### src/rtl/simple_isa_pkg.sv
// Purpose: shared SIMPLE ISA field layout, opcode constants, fetch FSM encoding and decode helpers.
// Latency: none; constants and pure combinational functions only.
// Backpressure: not applicable.
package simple_isa_pkg;

  // OP1 field values (bits [15:14])
  localparam logic [1:0] OP1_LD     = 2'b00;
  localparam logic [1:0] OP1_ST     = 2'b01;
  localparam logic [1:0] OP1_IMM_BR = 2'b10;
  localparam logic [1:0] OP1_ALU    = 2'b11;

  // OP3 field values (bits [7:4]) for the ALU/IO group
  localparam logic [3:0] OP3_ADD = 4'b0000;
  localparam logic [3:0] OP3_SUB = 4'b0001;
  localparam logic [3:0] OP3_AND = 4'b0010;
  localparam logic [3:0] OP3_OR  = 4'b0011;
  localparam logic [3:0] OP3_XOR = 4'b0100;
  localparam logic [3:0] OP3_CMP = 4'b0101;
  localparam logic [3:0] OP3_MOV = 4'b0110;
  localparam logic [3:0] OP3_SLL = 4'b1000;
  localparam logic [3:0] OP3_SLR = 4'b1001;
  localparam logic [3:0] OP3_SRL = 4'b1010;
  localparam logic [3:0] OP3_SRA = 4'b1011;
  localparam logic [3:0] OP3_IN  = 4'b1100;
  localparam logic [3:0] OP3_OUT = 4'b1101;
  localparam logic [3:0] OP3_HLT = 4'b1111;

  // Field slice positions inside a 16-bit instruction word
  localparam int OP1_HI = 15;
  localparam int OP1_LO = 14;
  localparam int RS_HI  = 13;
  localparam int RS_LO  = 11;
  localparam int RD_HI  = 10;
  localparam int RD_LO  = 8;
  localparam int D_HI   = 7;
  localparam int D_LO   = 0;
  localparam int OP3_HI = 7;
  localparam int OP3_LO = 4;

  // Fetch FSM state encoding
  localparam logic [1:0] FETCH_ST  = 2'd0;
  localparam logic [1:0] HOLD_ST   = 2'd1;
  localparam logic [1:0] HALTED_ST = 2'd2;

  function automatic logic [1:0] get_op1(input logic [15:0] w);
    return w[OP1_HI:OP1_LO];
  endfunction

  function automatic logic [3:0] get_op3(input logic [15:0] w);
    return w[OP3_HI:OP3_LO];
  endfunction

  function automatic logic [2:0] get_rs(input logic [15:0] w);
    return w[RS_HI:RS_LO];
  endfunction

  function automatic logic [2:0] get_rd(input logic [15:0] w);
    return w[RD_HI:RD_LO];
  endfunction

  function automatic logic [7:0] get_d(input logic [15:0] w);
    return w[D_HI:D_LO];
  endfunction

  // HLT lives in the ALU group; other OP1 groups reuse bits [7:4] as displacement
  function automatic logic is_hlt(input logic [15:0] w);
    return (get_op1(w) == OP1_ALU) && (get_op3(w) == OP3_HLT);
  endfunction

endpackage

### src/rtl/instr_fetch_unit.sv
// Purpose: owns the PC, fetches one instruction word at a time and offers it as COMMAND.
// Latency: one cycle after mem_ack the word is presented; one instruction in flight, no prefetch.
// Backpressure: COMMAND/pc_next held stable while cmd_valid=1 and cmd_ready=0; no fetch meanwhile.
module instr_fetch_unit
  import simple_isa_pkg::*;
#(
  parameter int                ADDR_W   = 16,
  parameter logic [ADDR_W-1:0] RESET_PC = '0
) (
  input  logic              CLOCK,
  input  logic              RESET,
  output logic              mem_req,
  output logic [ADDR_W-1:0] mem_addr,
  input  logic              mem_ack,
  input  logic [15:0]       mem_rdata,
  output logic [15:0]       COMMAND,
  output logic              cmd_valid,
  input  logic              cmd_ready,
  output logic [ADDR_W-1:0] pc_next,
  input  logic              PC_load,
  input  logic [ADDR_W-1:0] branch_target,
  output logic              halted
);

  logic [1:0]        state;
  logic [ADDR_W-1:0] pc;
  logic [ADDR_W-1:0] pc_inc;
  logic              squash;
  logic [ADDR_W-1:0] squash_addr;

  // Wraps modulo 2^ADDR_W with no carry out
  assign pc_inc = pc + {{(ADDR_W-1){1'b0}}, 1'b1};

  // Outputs follow the state; the request address stays on the uncancellable request while it is squashed
  always_comb begin
    mem_req   = !RESET && (state == FETCH_ST);
    mem_addr  = squash ? squash_addr : pc;
    cmd_valid = !RESET && (state == HOLD_ST);
    halted    = !RESET && (state == HALTED_ST);
  end

  // Fetch/hold/halt sequencing, PC ownership and squash bookkeeping
  always_ff @(posedge CLOCK) begin
    if (RESET) begin
      state       <= FETCH_ST;
      pc          <= RESET_PC;
      squash      <= 1'b0;
      squash_addr <= RESET_PC;
      COMMAND     <= 16'h0000;
      pc_next     <= '0;
    end else begin
      case (state)
        FETCH_ST: begin
          if (PC_load) begin
            pc <= branch_target;
            if (mem_ack) begin
              squash <= 1'b0;
            end else begin
              squash <= 1'b1;
              // Only the first redirect captures the outstanding address
              if (!squash) squash_addr <= pc;
            end
          end else if (mem_ack) begin
            if (squash) begin
              squash <= 1'b0;
            end else begin
              COMMAND <= mem_rdata;
              pc_next <= pc_inc;
              pc      <= pc_inc;
              state   <= HOLD_ST;
            end
          end
        end
        HOLD_ST: begin
          if (PC_load) begin
            pc    <= branch_target;
            state <= FETCH_ST;
          end else if (cmd_ready) begin
            state <= is_hlt(COMMAND) ? HALTED_ST : FETCH_ST;
          end
        end
        HALTED_ST: state <= HALTED_ST;
        default:   state <= FETCH_ST;
      endcase
    end
  end

endmodule

### config.mk
export PLATFORM = asap7
export DESIGN_NAME = instr_fetch_unit
export DESIGN_NICKNAME = d
export VERILOG_FILES = /design/src/rtl/simple_isa_pkg.sv /design/src/rtl/instr_fetch_unit.sv
export SDC_FILE = /design/constraint.sdc
export NUM_CORES = 1
export LEC_CHECK = 0
export BUFFER_PORTS_ARGS = -buffer_cell BUFx4_ASAP7_75t_R
export CAP_MARGIN = 0
export CORE_MARGIN = 1.5
export CORE_UTILIZATION = 35
export CORNER = BC
export CTS_BUF_LIST = BUFx4_ASAP7_75t_R BUFx8_ASAP7_75t_R
export CTS_CLUSTER_SIZE = 16
export DETAILED_ROUTE_END_ITERATION = 8
export GPL_TIMING_DRIVEN = 0
export SLEW_MARGIN = 40
export SYNTH_ARGS = -nofsm -noshare
export SYNTH_HDL_FRONTEND = slang
export SYNTH_SLANG_ARGS = --single-unit
### constraint.sdc
# times in ps, capacitances in fF
create_clock -name CLOCK -period 272 [get_ports CLOCK]
set_input_delay 13.6 -clock CLOCK [delete_from_list [all_inputs] [get_ports CLOCK]]
set_output_delay 13.6 -clock CLOCK [all_outputs]
set_load 5 [all_outputs]
# Word level (Yosys, flattened, before mapping)
# Index checks and enable logic that the tools add are counted.
[op_classes]
n_addsub = 1
n_eq_ne = 11
mux = 16
n_bitwise = 3
n_reduce_logical = 13
[op_table]
columns = ["op", "n"]
rows = [
  ["2-to-1 mux 16 bit", 5],
  ["one-hot mux 16 bit (2 select lines)", 1],
  ["adder 16 x 1 -> 16 bit, second input constant", 1],
  ["2-to-1 mux 2 bit", 6],
  ["AND reduction 4 bit", 3],
  ["!= test 3 bit, second input constant", 3],
  ["!= test 2 bit, second input constant", 4],
  ["one-hot mux 2 bit (3 select lines)", 1],
  ["equality test 2 bit, second input constant", 2],
  ["equality test 4 bit, second input constant", 1],
  ["logical AND 1 bit", 4],
  ["nonzero test 2 bit", 2],
  ["2-to-1 mux 1 bit", 3],
  ["inverter 1 bit", 3],
  ["AND reduction 3 bit", 1],
  ["equality test 2 x 1 -> 1 bit, second input constant", 1],
  ["zero test 2 bit", 1],
  ["AND reduction 2 bit", 1],
  ["zero test 1 bit", 1],
]
[word_totals]
regBits = 67
in_bits = 37
out_inout_bits = 51
wordCells = 50

# Logic depth before layout (Yosys ltp)
# Gate-level depths: netlist of the first run.
[depth]
word_depth = 6
mapped_depth = 7
ltp_nobuf = 5

# Worst setup path before layout of the first run
# Ideal clock, no wire load.
[synth_timing]
path_kind = "register to register"
from = "register pc[1]"
to = "register pc_next[15]"
setup_ps = 15.1
arrival_time_ps = 186.9
t_required_ps = 256.9
slack_ps = 70.1
stages_incl_launch_ff = 7
n_path_buf = 1
synth_period_minus_slack_ps = 201.9
cell_sequence = "DFFHQNx1 -> OR4x1 -> BUFx6f -> OR2x6 -> OR3x2 -> XOR2x2 -> AO22x2"
[synth_via]
elab_chain_cells = 1
[synth_rtl]
columns = ["item", "line_no", "rtl"]
rows = [
  ["start: declaration", "instr_fetch_unit.sv:26", "logic [ADDR_W-1:0] pc;"],
  ["start signal: assignment", "instr_fetch_unit.sv:55", "pc <= branch_target;"],
  ["start signal: assignment", "instr_fetch_unit.sv:69", "pc <= pc_inc;"],
  ["start signal: assignment", "instr_fetch_unit.sv:76", "pc <= branch_target;"],
  ["adder 16 x 1 -> 16 bit", "instr_fetch_unit.sv:32", "assign pc_inc = pc + {{(ADDR_W-1){1'b0}}, 1'b1};"],
  ["end signal: assignment", "instr_fetch_unit.sv:68", "pc_next <= pc_inc;"],
  ["end: declaration", "instr_fetch_unit.sv:19", "output logic [ADDR_W-1:0] pc_next,"],
]
# No other way between the ends.
# A chain may end at the register's enable or synchronous reset.

# Worst setup path in the final report of the first run
# Same ends and word-level chain as after synthesis.

==> key figures, run 1 <==
Setup path
  • Startpoint Class: flip-flop
  • Largest delay contributor family on the critical path: simple AND/OR/NAND/NOR gates
  • CP Capture Type: flip-flop
  • Critical path's largest stage delay: 55 ps
  • Worst-path cell chain: OR4x1 -> BUFx6f -> OR2x6 -> OR3x2 -> XOR2x2 -> AO22x2
  • CP arrival: 251 ps
  • Reg2reg setup slack: 62 ps
  • CP Class: reg -> reg
  • Reg-to-reg startpoint: pc[1]
  • Worst path slowest cell: DFFHQNx1
  • Crit Path Max Fanout: 9
  • R2R Path End: pc_next[15]
  • R2R cell count: 6
  • Required @ worst endpoint: 313 ps
  • WP buf/inv: 1

CTS
  • Buffer count from post-CTS setup fixing: 0
  • Clock Tree Buf Depth: 2
  • CTS Buf Count: 9
  • TritonCTS clock tree: built
  • CTS resizes: 0
  • Clk root buf: BUFx4
  • Clock Sinks: 67
  • Clock latency on the worst-skew pair: 48 ps
  • H-tree depth: 3
  • Reg clk slew, reported paths: 18 ps

Power
  • Clk network pwr share: 25.9%
  • Combinational Power Share: 28.6%
  • Switching Share: 32.6%
  • Pleak: 42.2 nW
  • Max VDD drop: 3.53 mV
  • Internal Power: 0.633 mW
  • Switching power: 0.306 mW
  • Pwr Density: 14,400 nW/um^2
  • Total chip power: 0.938 mW
  • Sequential Power Share: 45.5%

Hold path
  • Hold wc startpoint: RESET
  • Min-delay worst type: in -> reg
  • Worst Hold Depth: 3
  • WHS Endpoint: pc[5]

Die
  • I/O Pins: 88
  • Die area: 229 um^2
  • Die Wd: 15.1 um
  • Die Y-Extent: 15.1 um
  • Core Area: 144 um^2
  • Number of core rows: 44
  • Starting Density: 35.9%

Detailed routing
  • # DRC: 0
  • Via Count: 4,051
  • Total iterations of the first detailed-routing run: 4
  • Routed WL per cell: 2.04 um
  • Detailed Route WL: 1280 um
  • Drt initial violations: 63
  • DRT antenna net count: 0
  • Via density per instance: 6.45

Place
  • Placed Cells: 599
  • GP Congestion: 0.547
  • Detailed Place HPWL: 983 um
  • I/O Buffers: 86

Timing
  • Fin crit period: 210 ps
  • Slew Limit Fails: 0
  • Endpoints failing hold: 0
  • Clk_skew: 3.49 ps
  • Crit share post-route: 77.2%
  • Setup_tns: 0 ps
  • Peak Freq: 4760 MHz
  • Final setup viols: 0
  • Worst-Margin Slew: 53.0 ps
  • RSZ-0062 raised after global routing: no
  • Max-slew headroom: 83.4%

Synthesis
  • Cells after synthesis: 425
  • Yosys cell types: 34
  • Mapped cell area: 51.6 um^2
  • Seq/Total Area, Yosys: 37.9%
  • Post-Syn Nets: 462
  • Syn Area/Cell: 0.121 um^2
  • Synth Register Bits: 67
  • Yosys warning total: 1

Outcome
  • Outcome: finished clean

Final layout
  • Nets@finish: 572
  • Diode count: 0
  • Share of layout cells above drive strength 1: 49.4%
  • Fin cells: 628
  • Final Util: 45.5%
  • Synthesis-to-layout area growth: 26.6%

Global route
  • Vias in the first global route: 3,831
  • Total GRT Usage: 6.98%
  • First-pass GRT wire length: 2000 um
  • Gr ovfl total: 0
  • Largest net degree at the start of global routing: 13

Flow run
  • Max_cap viols: 0
power by group through the flow:
| stage | clock network [mW] | registers (mW) | logic [mW] |
|---|---|---|---|
| final | 0.243 | 0.427 | 0.269 |
| after global routing | 0.257 | 0.428 | 0.280 |
| after CTS | 0.245 | 0.427 | 0.270 |
| after detailed placement | 0 | 0.440 | 0.266 |
| after global placement | 0 | 0.440 | 0.265 |
| after floorplan | 0 | 0.437 | 0.188 |
cell families (layout without fill, tap and decap cells):
family | after synthesis | after routing | share of synthesized area (%)
simple gates | 136 | 136 | 23.8
xor+xnor | 9 | 9 | 2.91
compound gates | 116 | 116 | 25.1
buf+inv | 97 | 212 | 10.3
flops | 67 | 67 | 37.9
stage by stage:
stage / setup WS [ps] / hold slack, ps / area (um^2)
2_1_floorplan: 70.1 / 21.3 / 51.6
3_3_place_gp: 61.3 / 39.7 / 62.9
3_5_place_dp: 60.8 / 40.0 / 62.9
4_1_cts: 63.5 / 0.273 / 65.2
5_1_grt: 57.4 / 1.02 / 65.3
6_report: 61.9 / 2.03 / 65.3
layout by cell type (no fill, tap or decap), drive strengths merged, types with 3 or more instances in the layout:
master	n
NOR2	13
XNOR2	8
AOI211	3
AOI21	6
AO32	4
NAND2	55
INV	72
OR2	20
OA21	35
BUF	140
AO21	16
AND3	13
OA211	44
OR4	7
AND2	12
AND4	3
DFFHQN	67
OR3	11
OAI21	3
worst max-delay path by stage:
stage	to	slack, ps	cells past startpoint	from
after floorplan	pc_next[15]	70	6	pc[1]
after global placement	pc_next[15]	61	6	pc[1]
after detailed placement	pc_next[15]	61	6	pc[1]
after CTS	pc_next[15]	63	6	pc[1]
after global routing	mem_addr[5]	57	5	squash
final	pc_next[15]	62	6	pc[1]
synth_stat cells (all sizes together):
cell type  count  area [um^2]
DFFHQN        67         19.5
INV           65         2.84
NAND2         55         4.81
OA211         44         5.13
OA21          35         3.57
BUF           32         2.49
OR2           20         1.84
AO21          16         1.40
AND3          13         1.14
NOR2          13         1.14
AND2          12         1.05
OR3           11        0.977
XNOR2          8         1.34
OR4            7        0.729
AOI21          6        0.700
AO32           4        0.467
AND4           3        0.321
AOI211         3        0.525
OAI21          3        0.350
AO221          1        0.146
AO22           1        0.146
AOI221         1        0.204
AOI22          1        0.146
NAND3          1        0.160
OAI22          1        0.146
OR5            1        0.117
XOR2           1        0.160
tightest hold or removal path, delay by kind of cell:
family | cells | cell delay [ps]
compound gates | 1 | 10
buf+inv | 2 | 37
timing repair:
item / in CTS / in global routing
hold endpoints to repair: 8 / 2
hold buffers: 11 / 2
endpoints found under the setup margin: 0 / 0
cell type report:
type / instances / area (um^2)
buffer: 32 / 2.49
sequential: 67 / 19.5
clock buffer: 9 / 0.919
inverter: 65 / 2.84
multi-input combinational: 261 / 26.7
fill: 745 / 78.4
clock inverter: 7 / 0.525
tap: 88 / 2.57
timing repair buffer: 99 / 9.72
sequential cells by signal (all words and copies together) (netlist names):
register,cells
COMMAND,16
pc,16
pc_next,16
squash,1
squash_addr,16
state,2
routing by layer:
layer	routed length (um)	GRT usage (%)
M3	573	12.9
M5	38	1.95
M7	0	0
M4	146	4.31
M6	0	0
M2	525	15.0
Power figures use the tool's default switching activity.
==> run 2, diff against run 1 <==
- ABC_AREA: unset -> 1
- clock period: 272 -> 190 ps (I/O delays scaled with it)
==> run 2 against run 1 <==
Net effect: routed wire length barely moved; sequential share of layout area fell by 2.5 points; clock power rose by 40%; area after synthesis rose by 6.1%; combinational power rose by 62%; worst hold slack improved by 1.5 ps; cell count rose by 8.0%; synthesized cell count rose by 5.2%; sequential power rose by 44%; worst setup slack got worse by 54 ps; critical path depth fell by 1; clock skew fell by 0.92 ps; largest cell class unchanged.
==> key figures, run 2 <==
Detailed routing
  • # DRC: 0
  • Detailed Route WL: 1280 um
  • Via Count: 4,145
  • Routed WL per cell: 1.89 um
  • DRT antenna net count: 0
  • Drt initial violations: 43
  • Total iterations of the first detailed-routing run: 3
  • Via density per instance: 6.11

Final layout
  • Final-layout fill cell count: 815
  • Final Cell Area: 71.2 um^2
  • Commonest non-fill, non-tap cells in the layout: BUFx4 (83), INVx1 (70), DFFHQNx1 (67), OA21x2 (67), BUFx2 (46)
  • Nets@finish: 622
  • Final Util: 47.0%
  • Commonest non-fill, non-tap cell in the layout: BUFx4
  • Diode count: 0
  • Share of layout cells above drive strength 1: 45.9%
  • Synthesis-to-layout area growth: 30.0%

Place
  • Dpl cell area: 66.1 um^2
  • I/O Buffers: 86
  • GP Congestion: 0.563
  • Detailed Place HPWL: 1010 um
  • Dpl ws: 11.9 ps

CTS
  • Clk root buf: BUFx4
  • Clock Sinks: 67
  • Clock latency on the worst-skew pair: 47 ps
  • CTS Buf Count: 9
  • Clock Tree Buf Depth: 2
  • Reg clk slew, reported paths: 15 ps
  • TritonCTS clock tree: built
  • H-tree depth: 3

Synthesis
  • Most numerous cell in the Yosys netlist: INVx1
  • Yosys cell types: 29
  • Top_reg_cell synth: DFFHQNx1
  • Most frequent cells after synthesis: INVx1 (70), DFFHQNx1 (67), OA21x2 (67)
  • Cells after synthesis: 447
  • Synth top area share: 35.7%
  • Post-Syn Nets: 484
  • Synth Register Bits: 67
  • Yosys warning total: 1
  • Seq/Total Area, Yosys: 35.7%
  • Largest area contributor in the netlist: DFFHQNx1
  • Top post-synthesis cells by area: DFFHQNx1 (36%), OA21x2 (12%), AOI21x1 (9.2%)
  • Mapped cell area: 54.7 um^2
  • Async SR Flop Fraction: 0%
  • Syn Area/Cell: 0.122 um^2

Timing
  • Fin crit period: 183 ps
  • Final setup viols: 0
  • Endpoints failing hold: 0
  • Worst-Margin Slew: 58.5 ps
  • Slew Limit Fails: 0
  • Min setup slack post-route: 7.44 ps
  • Max-slew headroom: 81.7%
  • Crit share post-route: 96.1%
  • Clk_skew: 2.57 ps
  • Peak Freq: 5480 MHz

Global route
  • Largest net degree at the start of global routing: 11
  • Vias in the first global route: 3,977
  • First-pass GRT wire length: 2030 um
  • Total GRT Usage: 6.65%
  • Gr ovfl total: 0

Die
  • Die area: 240 um^2
  • Core Area: 152 um^2
  • Number of core rows: 45
  • I/O Pins: 88
  • Starting Density: 36.1%
  • Die Wd: 15.5 um
  • Die Y-Extent: 15.5 um

Power
  • Switching Share: 32.3%
  • Combinational Power Share: 31.3%
  • Internal Power: 0.945 mW
  • Max VDD drop: 4.42 mV
  • Pleak: 42.8 nW
  • Pwr Density: 19,600 nW/um^2
  • Sequential Power Share: 44.3%
  • Total chip power: 1.39 mW
  • Switching power: 0.450 mW
  • Clk network pwr share: 24.5%

Setup path
  • Worst setup startpoint: squash
  • Critical path's largest stage delay: 40 ps
  • Startpoint Class: flip-flop
  • CP Capture Type: output port
  • CP arrival: 173 ps
  • CP Class: reg -> out
  • Required @ worst endpoint: 181 ps
  • Reg-to-reg startpoint: pc[0]
  • Worst-path cell chain: BUFx6f -> BUFx12f -> NOR2x1 -> AO21x1 -> BUFx4f
  • Reg2reg setup slack: 13 ps
  • Worst path slowest cell: DFFHQNx1
  • Crit Path Max Fanout: 10

Flow run
  • Max_cap viols: 0

Hold path
  • Min-delay worst type: in -> reg
  • Hold wc startpoint: branch_target[7]

Outcome
  • Outcome: finished clean
==> run 2: layout make-up <==
type | instances | area, um^2 | area share [%]
multi-input combinational | 278 | 29.4 | 41.3
clock inverter | 3 | 0.190 | 0.266
buffer | 27 | 2.84 | 4.00
tap | 90 | 2.62 | 3.69
clock buffer | 11 | 1.20 | 1.68
inverter | 75 | 3.37 | 4.73
timing repair buffer | 127 | 12.0 | 16.9
sequential | 67 | 19.5 | 27.5
==> run 2: worst paths after layout <==
check        depth (start not counted)              end
min                                  5            pc[7]
max reg2reg                          7           pc[11]
max                                  5      mem_addr[8]
min reg2reg                          1  squash_addr[14]
==> run 2: cell families (layout without fill, tap and decap cells) <==
logic type / Yosys count / count (layout) / synth area share, %
AO/OA/AOI/OAI: 175 / 175 / 34.4
XOR/XNOR: 7 / 7 / 2.05
buffers and inverters: 102 / 243 / 10.7
flip-flops: 67 / 67 / 35.7
AND/OR/NAND/NOR: 96 / 96 / 17.2
==> run 2: worst max-delay path: cells and delay by family (launching register included) <==
family | cells | cell delay [ps]
flip-flops | 1 | 40
AND/OR/NAND/NOR | 1 | 9
AO/OA/AOI/OAI | 1 | 21
buffers and inverters | 3 | 51
==> run 2: stage by stage <==
stage	std cells	TNS, ps	hold WS (ps)
after CTS	674	0	2.43
after global placement	623	0	25.9
after floorplan	447	0	22.2
final	678	0	3.56
after detailed placement	623	0	26.1
after global routing	678	-0.0242	0.238
==> run 2: timing repair <==
item                                   CTS  global route
gates resized for setup                  4            19
setup endpoints to repair               14            14
pin swaps                                0             0
setup buffers                            0             4
hold buffers                            37             0
endpoints found under the hold margin   39             0
==> run 2: power by group through the flow <==
stage               logic (mW)  clock network (mW)  registers [mW]
finish                   0.436               0.341           0.617
global route             0.454               0.365           0.620
CTS                      0.431               0.347           0.618
detailed placement       0.412                   0           0.635
global placement         0.410                   0           0.635
floorplan                0.299                   0           0.632
==> run 2: metal layers <==
| metal | routed length (um) | share of wire, % | vias to the layer above | GRT usage (%) |
|---|---|---|---|---|
| M5 | 42 | 3.3 | 0 | 2.09 |
| M4 | 92 | 7.2 | 52 | 2.78 |
| M7 | 0 | 0 | - | 0 |
| M1 | - | - | 1708 | - |
| M2 | 540 | 42 | 2205 | 14.6 |
| M6 | 0 | 0 | 0 | 0 |
| M3 | 608 | 47 | 180 | 12.9 |
==> run 3, diff against run 2 <==
- clock period: 190 -> 170 ps (I/O delays scaled with it)
==> run 3 against run 2 <==
Net effect: the run now ends with negative setup slack unresolved; sequential cell count did not move; global-route usage grew 0.18 points; combinational power rose by 27%; count of clock-buffer cells in the layout unchanged; critical path depth up 3; core utilization rose by 3.7 points; critical path type is now reg -> reg; critical endpoint is now pc_next[7]; highest routed layer unchanged.
==> key figures, run 3 (same netlist as run 2, synthesis figures left out) <==
Outcome
  • Outcome: finished, violations left
  • Failing checks: negative setup slack

Timing
  • RSZ-0062 raised after global routing: yes
  • Min setup slack post-route: -9.59 ps
  • Clk_skew: 2.70 ps
  • Endpoints failing hold: 0
  • Final setup viols: 46
  • Worst-Margin Slew: 60.6 ps
  • Max-slew headroom: 81.0%
  • Peak Freq: 5570 MHz
  • Fin crit period: 180 ps
  • Slew Limit Fails: 0
  • Crit share post-route: 106%

Power
  • Total chip power: 1.63 mW
  • Pleak: 48.8 nW
  • Max VDD drop: 4.96 mV
  • Pwr Density: 21,200 nW/um^2

Detailed routing
  • DRT antenna net count: 0
  • Detailed Route WL: 1360 um
  • Total iterations of the first detailed-routing run: 3
  • Routed WL per cell: 1.89 um
  • Via density per instance: 6.06
  • Drt initial violations: 49
  • # DRC: 0
  • Via Count: 4,375

Final layout
  • Synthesis-to-layout area growth: 40.3%
  • Commonest non-fill, non-tap cell in the layout: BUFx4
  • Commonest non-fill, non-tap cells in the layout: BUFx4 (80), INVx1 (69), OA21x2 (67), DFFHQNx1 (59), BUFx2 (58)
  • Diode count: 0
  • Share of layout cells above drive strength 1: 54.1%
  • Final Util: 50.7%
  • Nets@finish: 666

Die
  • I/O Pins: 88
  • Core Area: 152 um^2
  • Die Y-Extent: 15.5 um
  • Die area: 240 um^2
  • Starting Density: 36.1%
  • Number of core rows: 45
  • Die Wd: 15.5 um

CTS
  • TritonCTS clock tree: built
  • Clock Tree Buf Depth: 2
  • Clock latency on the worst-skew pair: 47 ps
  • Clk root buf: BUFx4
  • Reg clk slew, reported paths: 16 ps
  • CTS Buf Count: 9
  • H-tree depth: 3
  • Clock Sinks: 67

Setup path
  • R2R Path End: pc_next[7]
  • Reg2reg setup slack: -10 ps
  • Worst setup startpoint: squash
  • CP endpoint: pc_next[7]
  • Worst path slowest cell: DFFHQNx1
  • CP Class: reg -> reg
  • R2R cell count: 8
  • Reg-to-reg startpoint: squash
  • Crit Path Max Fanout: 8
  • Startpoint Class: flip-flop
  • Critical path's largest stage delay: 40 ps
  • CP Capture Type: flip-flop
  • Required @ worst endpoint: 210 ps
  • Critical path's most frequent cell: BUFx6f
  • CP arrival: 220 ps
  • Worst-path cell chain: BUFx6f -> BUFx6f -> AND3x4 -> NAND2x2 -> INVx3 -> BUFx6f -> OA21x2 -> OA21x2

Place
  • I/O Buffers: 86
  • GP Congestion: 0.563
  • Detailed Place HPWL: 1010 um

Flow run
  • Max_cap viols: 0

Global route
  • Total GRT Usage: 6.83%
  • Largest net degree at the start of global routing: 11
  • Vias in the first global route: 4,111
  • Gr ovfl total: 0
  • First-pass GRT wire length: 2080 um

Hold path
  • Min-delay worst type: in -> reg
## run 3: cell types whose count changed in the layout (fill, tap and decap cells not counted), sizes merged
cell | before | now
BUF | 165 | 209
## run 3: worst max-delay path, delay by kind of cell, from the launching register on
family | cells | cell delay (ps)
compound gates | 2 | 32
buf+inv | 4 | 61
simple gates | 2 | 35
flops | 1 | 40
## run 3: timing repair
| action | CTS | global route |
|---|---|---|
| pin swaps | 12 | 5 |
| gates resized for setup | 66 | 23 |
| setup endpoints to repair | 34 | 62 |
| hold endpoints to repair | 39 | 14 |
| cloned | 1 | 3 |
| setup buffers | 18 | 12 |
| hold buffers | 37 | 14 |
## run 3: worst min path at each step
stage	startpoint	end	slack (ps)	cells past startpoint
2_1_floorplan	mem_ack	squash	21	3
3_3_place_gp	RESET	squash	25	2
3_5_place_dp	RESET	squash	25	2
4_1_cts	branch_target[5]	pc[5]	1	5
5_1_grt	branch_target[7]	pc[7]	0.1	5
6_report	branch_target[7]	pc[7]	2	5
## run 3: metrics by stage
step	hold WS (ps)	area, um^2	std cells	worst slack, ps	setup TNS (ps)
floorplan	21.2	54.7	447	4.22	0
global placement	24.9	66.1	623	-6.89	-76.4
detailed placement	25.1	66.1	623	-8.11	-88.7
CTS	1.43	73.6	693	-7.32	-134
global route	0.101	76.8	722	-14.2	-502
finish	2.02	76.8	722	-9.59	-229
## run 3: area by class of cell
class | count | area [um^2]
Sequential cell | 67 | 19.7
Tap cell | 90 | 2.62
Clock buffer | 11 | 1.20
Inverter | 75 | 3.38
Buffer | 27 | 3.31
Clock inverter | 3 | 0.190
Timing Repair Buffer | 171 | 16.3
Multi-Input combinational cell | 278 | 30.1
Fill cell | 804 | 74.8
## run 3: power breakdown
| group | switching, mW | leakage (nW) | total [mW] | internal, mW |
|---|---|---|---|---|
| Sequential | 0.0378 | 11.2 | 0.693 | 0.655 |
| Clock | 0.210 | 1.03 | 0.383 | 0.173 |
| Combinational | 0.273 | 36.6 | 0.555 | 0.282 |
## run 3: routing by layer
layer  vias up  share of wire, %  global-route usage [%]  wire length, um
M4          52               7.4                    2.76              101
M6           0                 0                       0                0
M2        2322                42                    15.0              570
M3         205                47                    13.3              646
M1        1796                 -                       -                -
M7           -                 0                       0                0
M5           0               3.0                    2.13               41
